--- config.mk ---
export PLATFORM = asap7
export DESIGN_NAME = wash_cycle_controller
export DESIGN_NICKNAME = d
export VERILOG_FILES = /design/src/rtl/wash_cycle_controller.sv
export SDC_FILE = /design/constraint.sdc
export NUM_CORES = 1
export LEC_CHECK = 0
export BUFFER_PORTS_ARGS = -buffer_cell BUFx3_ASAP7_75t_R
export CAP_MARGIN = 5
export CORE_UTILIZATION = 50
export CORNER = TC
export DETAILED_ROUTE_END_ITERATION = 10
export PLACE_DENSITY = 0.73
export SLEW_MARGIN = 20
export SYNTH_ARGS = -nofsm -noshare
export SYNTH_HDL_FRONTEND = slang
export SYNTH_SLANG_ARGS = --single-unit
--- constraint.sdc ---
# times in ps, capacitances in fF
create_clock -name clk -period 330 [get_ports clk]
set_clock_uncertainty 5 [all_clocks]
set_input_delay 33 -clock clk [delete_from_list [all_inputs] [get_ports clk]]
set_output_delay 33 -clock clk [all_outputs]
set_load 2 [all_outputs]
--- src/rtl/wash_cycle_controller.sv ---
// Washing-machine sequencer: turns divider slow_clk edges into one-second ticks
// and steps FILL -> WASH -> RINSE -> SPIN -> DONE, with pause, cancel and
// fill-timeout fault handling. All outputs are registered.
module wash_cycle_controller #(
    parameter int FILL_T  = 8,
    parameter int WASH_T  = 5,
    parameter int RINSE_T = 4,
    parameter int SPIN_T  = 3,
    parameter int CNT_W   = 8
) (
    input  logic             clk,
    input  logic             rst,
    input  logic             slow_clk,
    input  logic             start,
    input  logic             lid_open,
    input  logic             water_full,
    input  logic             pause,
    input  logic             cancel,
    output logic [2:0]       state,
    output logic [CNT_W-1:0] time_left,
    output logic             door_lock,
    output logic             water_valve,
    output logic             drain_valve,
    output logic             motor_on,
    output logic             motor_fast,
    output logic             done,
    output logic             fault
);

    typedef enum logic [2:0] {
        S_IDLE  = 3'd0,
        S_FILL  = 3'd1,
        S_WASH  = 3'd2,
        S_RINSE = 3'd3,
        S_SPIN  = 3'd4,
        S_DONE  = 3'd5,
        S_FAULT = 3'd6
    } state_t;

    typedef struct packed {
        logic door_lock;
        logic water_valve;
        logic drain_valve;
        logic motor_on;
        logic motor_fast;
        logic done;
        logic fault;
    } ctl_t;

    // A zero duration would never expire, so it is stretched to one tick.
    function automatic logic [CNT_W-1:0] load_val(input int t);
        return (t == 0) ? CNT_W'(1) : CNT_W'(t);
    endfunction

    localparam logic [CNT_W-1:0] FILL_L  = load_val(FILL_T);
    localparam logic [CNT_W-1:0] WASH_L  = load_val(WASH_T);
    localparam logic [CNT_W-1:0] RINSE_L = load_val(RINSE_T);
    localparam logic [CNT_W-1:0] SPIN_L  = load_val(SPIN_T);

    logic             s1, s2, p, tick;
    state_t           st_q, st_d;
    logic [CNT_W-1:0] tl_q, tl_d;
    ctl_t             ctl_q, ctl_d;
    logic             act_d;

    // Synchronise slow_clk and emit a registered one-cycle pulse per rising edge.
    always_ff @(posedge clk or posedge rst) begin
        if (rst) begin
            s1   <= 1'b0;
            s2   <= 1'b0;
            p    <= 1'b0;
            tick <= 1'b0;
        end else begin
            s1   <= slow_clk;
            s2   <= s1;
            p    <= s2;
            tick <= s2 & ~p;
        end
    end

    // Next state and phase timer; cancel beats pause beats sensors/ticks.
    always_comb begin
        st_d = st_q;
        tl_d = tl_q;
        unique case (st_q)
            S_IDLE: begin
                tl_d = '0;
                if (start && !lid_open) begin
                    st_d = S_FILL;
                    tl_d = FILL_L;
                end
            end
            S_FILL, S_WASH, S_RINSE, S_SPIN: begin
                if (cancel && st_q != S_SPIN) begin
                    // Always drain through SPIN so the door never unlocks on a full drum.
                    st_d = S_SPIN;
                    tl_d = SPIN_L;
                end else if (!pause) begin
                    if (st_q == S_FILL && water_full) begin
                        st_d = S_WASH;
                        tl_d = WASH_L;
                    end else if (tick) begin
                        if (tl_q > CNT_W'(1)) begin
                            tl_d = tl_q - CNT_W'(1);
                        end else begin
                            unique case (st_q)
                                S_FILL:  begin st_d = S_FAULT; tl_d = '0;      end
                                S_WASH:  begin st_d = S_RINSE; tl_d = RINSE_L; end
                                S_RINSE: begin st_d = S_SPIN;  tl_d = SPIN_L;  end
                                default: begin st_d = S_DONE;  tl_d = '0;      end
                            endcase
                        end
                    end
                end
            end
            S_DONE: begin
                tl_d = '0;
                if (!start) st_d = S_IDLE;
            end
            S_FAULT: begin
                tl_d = '0;
                if (cancel) st_d = S_IDLE;
            end
            default: begin
                st_d = S_IDLE;
                tl_d = '0;
            end
        endcase
    end

    // Decode actuator outputs from the next state so they move with state.
    always_comb begin
        ctl_d = '0;
        act_d = (st_d == S_FILL) || (st_d == S_WASH) || (st_d == S_RINSE) || (st_d == S_SPIN);
        unique case (st_d)
            S_FILL:  begin ctl_d.door_lock = 1'b1; ctl_d.water_valve = 1'b1; end
            S_WASH:  begin ctl_d.door_lock = 1'b1; ctl_d.motor_on = 1'b1; end
            S_RINSE: begin
                ctl_d.door_lock   = 1'b1;
                ctl_d.drain_valve = 1'b1;
                ctl_d.motor_on    = 1'b1;
            end
            S_SPIN:  begin
                ctl_d.door_lock   = 1'b1;
                ctl_d.drain_valve = 1'b1;
                ctl_d.motor_on    = 1'b1;
                ctl_d.motor_fast  = 1'b1;
            end
            S_DONE:  ctl_d.done = 1'b1;
            S_FAULT: begin ctl_d.fault = 1'b1; ctl_d.drain_valve = 1'b1; end
            default: ctl_d = '0;
        endcase
        // Pause stops water and motion but keeps the door locked.
        if (pause && act_d) begin
            ctl_d.water_valve = 1'b0;
            ctl_d.drain_valve = 1'b0;
            ctl_d.motor_on    = 1'b0;
            ctl_d.motor_fast  = 1'b0;
        end
    end

    // State, timer and output registers; reset drops every actuator at once.
    always_ff @(posedge clk or posedge rst) begin
        if (rst) begin
            st_q  <= S_IDLE;
            tl_q  <= '0;
            ctl_q <= '0;
        end else begin
            st_q  <= st_d;
            tl_q  <= tl_d;
            ctl_q <= ctl_d;
        end
    end

    assign state       = st_q;
    assign time_left   = tl_q;
    assign door_lock   = ctl_q.door_lock;
    assign water_valve = ctl_q.water_valve;
    assign drain_valve = ctl_q.drain_valve;
    assign motor_on    = ctl_q.motor_on;
    assign motor_fast  = ctl_q.motor_fast;
    assign done        = ctl_q.done;
    assign fault       = ctl_q.fault;

endmodule

# After elaboration in Yosys (flattened, before gate mapping)
# Cells that the tools add are included.
word_totals:
  reg_bits: 22
  latchBits: 0
  mem_bits_rw: 0
  mem_bits_ro: 0
  out_inout_bits: 18
  wordCells: 72
  memories: 0
classes:
  add_sub_neg: 1
  multipliers: 0
  n_div: 0
  magnitude_cmp: 1
  eq_ne: 15
  shifts: 0
  muxes: 26
  bitwise: 2
  n_reduce_logical: 14
ops:
  columns: ["operator", "count"]
  rows:
  - ["$mux 8", 5]
  - ["$mux 3", 8]
  - ["$eq 3x3->1 const B", 6]
  - ["$pmux 8 s2", 1]
  - ["$eq 3x2->1 const B", 4]
  - ["$pmux 3 s4", 1]
  - ["$pmux 3 s3", 1]
  - ["$gt 8x1->1 const B", 1]
  - ["$mux 4", 2]
  - ["$reduce_or 4->1", 2]
  - ["$sub 8x1->8 const B", 1]
  - ["$mux 1", 7]
  - ["$eq 3x1->1 const B", 2]
  - ["$ne 3x3->1 const B", 2]
  - ["$pmux 3 s2", 1]
  - ["$reduce_or 3->1", 2]
  - ["$logic_and 1x1->1", 4]
  - ["$ne 4x4->1 const B", 1]
  - ["$logic_not 3->1", 1]
  - ["$logic_or 1x1->1", 3]
  - ["$reduce_and 2->1", 1]
  - ["$and 1x1->1", 1]
  - ["$logic_not 1->1", 1]
  - ["$not 1->1", 1]

# Depth between registers and ports, before layout
# Gate-level depths: netlist of run 1.
logic_depth:
  depth_word: 14
  depth_mapped: 8
  depth_no_buf: 7

# Least setup slack after synthesis of run 1
# OpenSTA, ideal clock, no wires.
synth_path:
  kind: "reg2reg"
  from: "register tl_q[5], in the netlist time_left[5]"
  to: "register ctl_q, in the netlist drain_valve"
  t_arrival_ps: 269.9
  required_ps: 305.4
  path_slack_ps: 35.6
  path_stages_with_launch: 8
  cell_sequence: "DFFASRHQNx1 AND4x2 NAND3x2 OA211x2 AO211x2 INVx5 AND3x4 OA211x2"
synth_lines:
  columns: ["element", "line", "text"]
  rows:
  - ["start, declared", "62", "logic [CNT_W-1:0] tl_q, tl_d;"]
  - ["start signal, assigned", "170", "tl_q <= tl_d;"]
  - ["end signal, assigned", "171", "ctl_q <= ctl_d;"]
  - ["end, declared", "63", "ctl_t ctl_q, ctl_d;"]

==> results of run 1 <==
-- per-stage QoR --
step                  util  hold slack [ps]  area, µm²  instances
floorplan                -            17.62      21.53        169
global placement    0.6312            32.13      24.98        242
detailed placement  0.6312            32.17      24.98        242
CTS                 0.6441            2.375      25.49        249
global route        0.6441            1.397      25.49        249
finish              0.6441            3.223      25.49        249
-- path summary, 6_finish.rpt --
kind,from,endpoint,slack (ps)
min,pause,motor_on$_DFF_PP0_,3
min reg2reg,s1$_DFF_PP0_,s2$_DFF_PP0_,42
max reg2reg,state[1]$_DFF_PP0_,drain_valve$_DFF_PP0_,13
min in group asynchronous,rst,time_left[6]$_DFFE_PP0P_,18
max,state[1]$_DFF_PP0_,drain_valve$_DFF_PP0_,13
max in group asynchronous,rst,tick$_DFF_PP0_,270
-- logic make-up (layout without fill, tap and decap cells) --
family                 Yosys count  in the layout  share of synthesized area
AO/OA/AOI/OAI                   38             38                     0.2199
buffers and inverters           31             65                    0.09406
AND/OR/NAND/NOR                 53             53                     0.2560
XOR/XNOR                         3              3                    0.02334
other                            1             22                   0.002122
flip-flops                      22             22                     0.4045
-- Yosys cell counts (all sizes together), types with 2 or more instances --
library cell,n
XNOR2,2
AND3,8
NAND2,11
OR4,2
OR3,7
AO21,9
AO32,2
DFFASRHQN,22
BUF,4
AOI21,4
AND4,4
NOR2,6
AND2,10
NAND3,2
AOI211,4
OA211,6
OAI21,5
OR2,3
INV,27
OA21,6
-- power breakdown --
group          total [µW]  switching (µW)  internal, µW
logic                 349             182           167
clock network        35.8            25.0          10.7
registers             120            19.3           101
total                 505             227           278
-- cell type report --
cell class / instances / share of cell area
multi-input cells: 94 / 0.4039
flip-flops and latches: 22 / 0.3272
repair buffers: 34 / 0.1150
well taps: 46 / 0.05263
inverters: 27 / 0.05206
tie cells: 22 / 0.03776
clock buffers: 3 / 0.008581
clock inverters: 1 / 0.002860
-- critical path: cells and delay by family, from the launching register on --
family / cells / cell delay (ps)
AOI/OAI and AO/OA: 3 / 100
DFF: 1 / 91
buffers and inverters: 1 / 12
and+or+nand+nor: 3 / 95
-- cell usage in the layout, fill, tap and decap left out, types with 6 or more instances in the layout --
cell,netlist,layout
AND2x2,9,9
AO21x1,9,9
NAND2x1,11,11
BUFx3,0,31
OR3x1,7,7
OA211x2,6,6
BUFx2,0,6
INVx1,22,22
TIEHIx1,1,22
OA21x2,6,6
DFFASRHQNx1,22,22
AND3x1,6,6
-- layer usage --
layer | vias up | share of wire | global-route usage
M1 | 581 | - | -
M2 | 784 | 0.38 | 0.1566
M3 | 103 | 0.45 | 0.1153
M4 | 15 | 0.12 | 0.02101
M5 | 0 | 0.044 | 0.02457
M6 | 0 | 0 | 0
M7 | - | 0 | 0
==> implementation parameters, run 1 <==
Parameter                              Value

Run status
  Run status    complete, no violations

Timing
  Minimum period implied by the final worst setup slack    317.0 ps
  Maximum operating frequency    3154 MHz
  RSZ-0062 raised after global routing    false
  Number of setup violations in the final report    0
  Measured slew at the worst slew-check pin    186.1 ps
  Final max-slew violation count    0
  Total count of hold-check failures in the final report    0
  Worst Setup Slack, final    12.96 ps
  Total negative setup slack    0 ps
  Period utilisation layout    0.9607
  Worst-case headroom to the max-slew limit    0.4184

Placement
  Place WS    20.01 ps
  Port buffer count    25
  Detail Placement HPWL    277.3 µm
  Routability-driven placement congestion ratio    0.4940

Finish
  Flip-flop count of the largest register, all copies and words added    8
  Area taken by flip-flops and latches    8.340 µm²
  Multi-input gate area    10.29 µm²
  Share of cells above drive strength 1    0.3892
  Nets    212
  Area growth from synthesis to layout    23.62%
  Fillers    217
  Inserted Diodes    0

Critical path
  Sort of element at the start of the critical path    flip-flop
  Worst reg-to-reg path cell count    7
  Max incr delay on CP    91 ps
  Worst-path cell with the longest stage delay    DFFASRHQNx1
  Setup Crit Path Kind    reg -> reg
  Worst EP required    362 ps
  Series of cell instances along the critical path    NAND2x1 -> OR4x2 -> OA211x2 -> AO211x2 -> INVx5 -> AND3x4 -> OA211x2
  Sort of element at the end of the critical path    flip-flop
  Arrival time at the worst endpoint    349 ps
  CP Max Fanout    7
  Worst path most repeated cell    OA211x2

Clock network
  Clock tree root buffer cell    BUFx2
  TritonCTS clock tree    done
  Post-CTS setup-driven buffer insertion count    0
  Post_cts resized    0
  H-tree lvl count    1
  Skew-Pair Late Insertion Delay    49 ps
  Clock-pin slew on the worst setup and hold paths    40 ps
  Total clock sinks    22
  Count of hold-fix buffers inserted at cts    3
  CTS buffer count    3
  Clock Tree Buf Depth    2

Global routing
  Overall Global Routing Usage    0.06414
  Largest net degree at the start of global routing    23
  Total congestion overflow    0
  Vias in the first global route    1,336
  Global-route wire length before repair    578 µm

Yosys
  Post-synthesis cell count    148
  Number of storage elements in the synthesis netlist    22
  Leading cell types by total area after synthesis    DFFASRHQNx1 40%, INVx1 4.7%, NAND2x1 4.7%, AND2x2 3.8%, AO21x1 3.8%
  Cell type with the highest aggregate area in the netlist    DFFASRHQNx1
  Post-synth design cell area    20.62 µm²
  Total of warnings raised by yosys    1
  Fraction of registers with async set or reset after synthesis    1.000
  Portion of the post-synthesis area used by sequential elements    0.4045
  Ys flop type    DFFASRHQNx1
  Average cell area after synthesis    0.1393 µm²
  Number of different library cells in the post-synthesis netlist    36
  Synth top area share    0.4045

Detailed routing
  Violation count after the first detailed-route iteration    40
  Vias per Instance    5.956
  Number of DRC violations after detailed routing    0
  Routed len/inst    1.382 µm
  Number of vias in the routed layout    1,483
  Post-detailed-route count of antenna-violating nets    0
  Routed wl M4    42 µm
  M2 Wirelength    130 µm
  Routed Wire Length    344 µm
  Number of search-and-repair iterations in the first detailed-routing pass    2
  Routed wl M3    155 µm

Floorplan
  Die width    8.421 µm
  Vertical die dimension    8.421 µm
  Starting density of the core    0.5210
  Rows    23
  Die area    70.91 µm²
  I/O pin count    26
  Area inside the core boundary    39.57 µm²

Hold path
  Number of cells on the worst hold path    3
  Worst min-delay path class    in -> reg

Power
  Total design power    505.0 µW
  Largest voltage drop on the vdd net    6334 µV
  PD cells    19,820 nW/µm²
  Static leakage    0.01811 µW

Job
  Max cap viols    0
Power figures use the tool's default switching activity.
==> run 2: changes to the inputs <==
==> constraint.sdc (replaced) <==
# times in ps, capacitances in fF
create_clock -name clk -period 369 [get_ports clk]
set_clock_uncertainty 5 [all_clocks]
set_input_delay 36.9 -clock clk [delete_from_list [all_inputs] [get_ports clk]]
set_output_delay 36.9 -clock clk [all_outputs]
set_load 2 [all_outputs]
==> implementation parameters, run 2 (synthesized netlist as in run 1, its figures left out) <==
Parameter                              Value

Finish
  Fillers    224
  Nets    207
  Area growth from synthesis to layout    21.50%
  Inserted Diodes    0
  Count of non-filler cells in the finished layout    244
  Leading cell types in the layout, fill and taps excluded    26 x BUFx3, 22 x INVx1, 22 x DFFASRHQNx1, 22 x TIEHIx1, 11 x NAND2x1
  Area taken by flip-flops and latches    8.340 µm²
  Commonest non-fill, non-tap cell in the layout    BUFx3
  Share of cells above drive strength 1    0.3737
  Multi-input gate area    10.29 µm²
  Flip-flop count of the largest register, all copies and words added    8

Clock network
  Skew-Pair Late Insertion Delay    49 ps
  Clock-pin slew on the worst setup and hold paths    40 ps
  Clock Tree Buf Depth    2
  CTS buffer count    3
  H-tree lvl count    1
  Post_cts resized    0
  Clock tree root buffer cell    BUFx2
  Total clock sinks    22
  TritonCTS clock tree    done

Floorplan
  Area inside the core boundary    39.57 µm²
  Die area    70.91 µm²
  Vertical die dimension    8.421 µm
  I/O pin count    26
  Starting density of the core    0.5210
  Die width    8.421 µm
  Rows    23

Placement
  Port buffer count    25
  Routability-driven placement congestion ratio    0.4977
  Total placed cells including tap cells    237
  Detail Placement HPWL    297.8 µm

Critical path
  Setup Crit Path Kind    reg -> reg
  Sort of element at the start of the critical path    flip-flop
  CP Max Fanout    11
  Worst EP required    402 ps
  Arrival time at the worst endpoint    365 ps
  Sort of element at the end of the critical path    flip-flop

Detailed routing
  Number of search-and-repair iterations in the first detailed-routing pass    2
  Routed Wire Length    365 µm
  Vias per Instance    5.971
  Post-detailed-route count of antenna-violating nets    0
  Violation count after the first detailed-route iteration    18
  Routed len/inst    1.496 µm
  Number of vias in the routed layout    1,457
  Number of DRC violations after detailed routing    0

Timing
  Worst-case headroom to the max-slew limit    0.4212
  Total count of hold-check failures in the final report    0
  Period utilisation layout    0.9005
  Maximum operating frequency    3010 MHz
  Measured slew at the worst slew-check pin    185.2 ps
  Total negative setup slack    0 ps
  Final max-slew violation count    0
  RSZ-0062 raised after global routing    false
  Minimum period implied by the final worst setup slack    332.3 ps
  Number of setup violations in the final report    0

Global routing
  Largest net degree at the start of global routing    23
  M3 Use GR    0.1329
  GR Util M4    0.02161
  Total congestion overflow    0
  Global routing's busiest layer    M2
  M2 Resource Use GR    0.1483
  Overall Global Routing Usage    0.06604
  Global-route wire length before repair    589 µm
  Vias in the first global route    1,361

Power
  PD cells    17,810 nW/µm²
  Largest voltage drop on the vdd net    5629 µV
  Static leakage    0.01733 µW

Hold path
  Worst min-delay path class    in -> reg

Job
  Max cap viols    0

Run status
  Run status    complete, no violations
-- run 2: cell types whose count changed in the layout (fill, tap and decap cells not counted), sizes merged --
| cell | before | now |
|---|---|---|
| BUF | 37 | 32 |
-- run 2: through the flow --
step	area, µm²	hold slack (ps)	setup slack [ps]	util	total power, µW
global route	25.05	5.273	25.37	0.6330	463.6
detailed placement	24.54	36.00	40.28	0.6201	416.7
CTS	25.05	5.761	36.82	0.6330	449.1
finish	25.05	7.295	36.72	0.6330	446.0
floorplan	21.53	21.52	74.57	-	364.1
global placement	24.54	36.02	47.35	0.6201	413.2
-- run 2: final timing paths --
| kind | from | to | slack, ps | cells after the start |
|---|---|---|---|---|
| min reg2reg | s2$_DFF_PP0_ | p$_DFF_PP0_ | 43 | 1 |
| min in group asynchronous | rst | p$_DFF_PP0_ | 22 | 2 |
| max | state[1]$_DFF_PP0_ | drain_valve$_DFF_PP0_ | 37 | 7 |
| max in group asynchronous | rst | state[1]$_DFF_PP0_ | 305 | 2 |
| max reg2reg | state[1]$_DFF_PP0_ | drain_valve$_DFF_PP0_ | 37 | 7 |
| min | pause | motor_on$_DFF_PP0_ | 7 | 3 |
-- run 2: critical path: stages, from the launching register on --
cell	delay, ps
DFFASRHQNx1	104
NAND2x1	23
OR4x2	47
OA211x2	40
AO211x2	35
INVx5	12
AND3x4	28
OA211x2	25
-- run 2: layer usage --
metal,vias up,wire length (µm)
M6,0,0
M2,790,137
M4,16,34
M3,80,180
M5,0,12
M7,-,0
M1,571,-
-- run 2: power breakdown --
part	switching, µW	internal (µW)
Combinational	158	142
Clock	22.5	9.61
Sequential	23.0	90.4
Total	204	242
-- run 2: cell type report --
| type | instances | area share |
|---|---|---|
| Tie cell | 22 | 0.03842 |
| Multi-Input combinational cell | 94 | 0.4109 |
| Tap cell | 46 | 0.05355 |
| Sequential cell | 22 | 0.3329 |
| Clock inverter | 1 | 0.002910 |
| Clock buffer | 3 | 0.008731 |
| Timing Repair Buffer | 29 | 0.09953 |
| Inverter | 27 | 0.05297 |
-- run 2: what timing repair did --
item	4_1_cts	5_1_grt
hold buffers	3	0
setup buffers	0	0
endpoints found under the hold margin	2	0
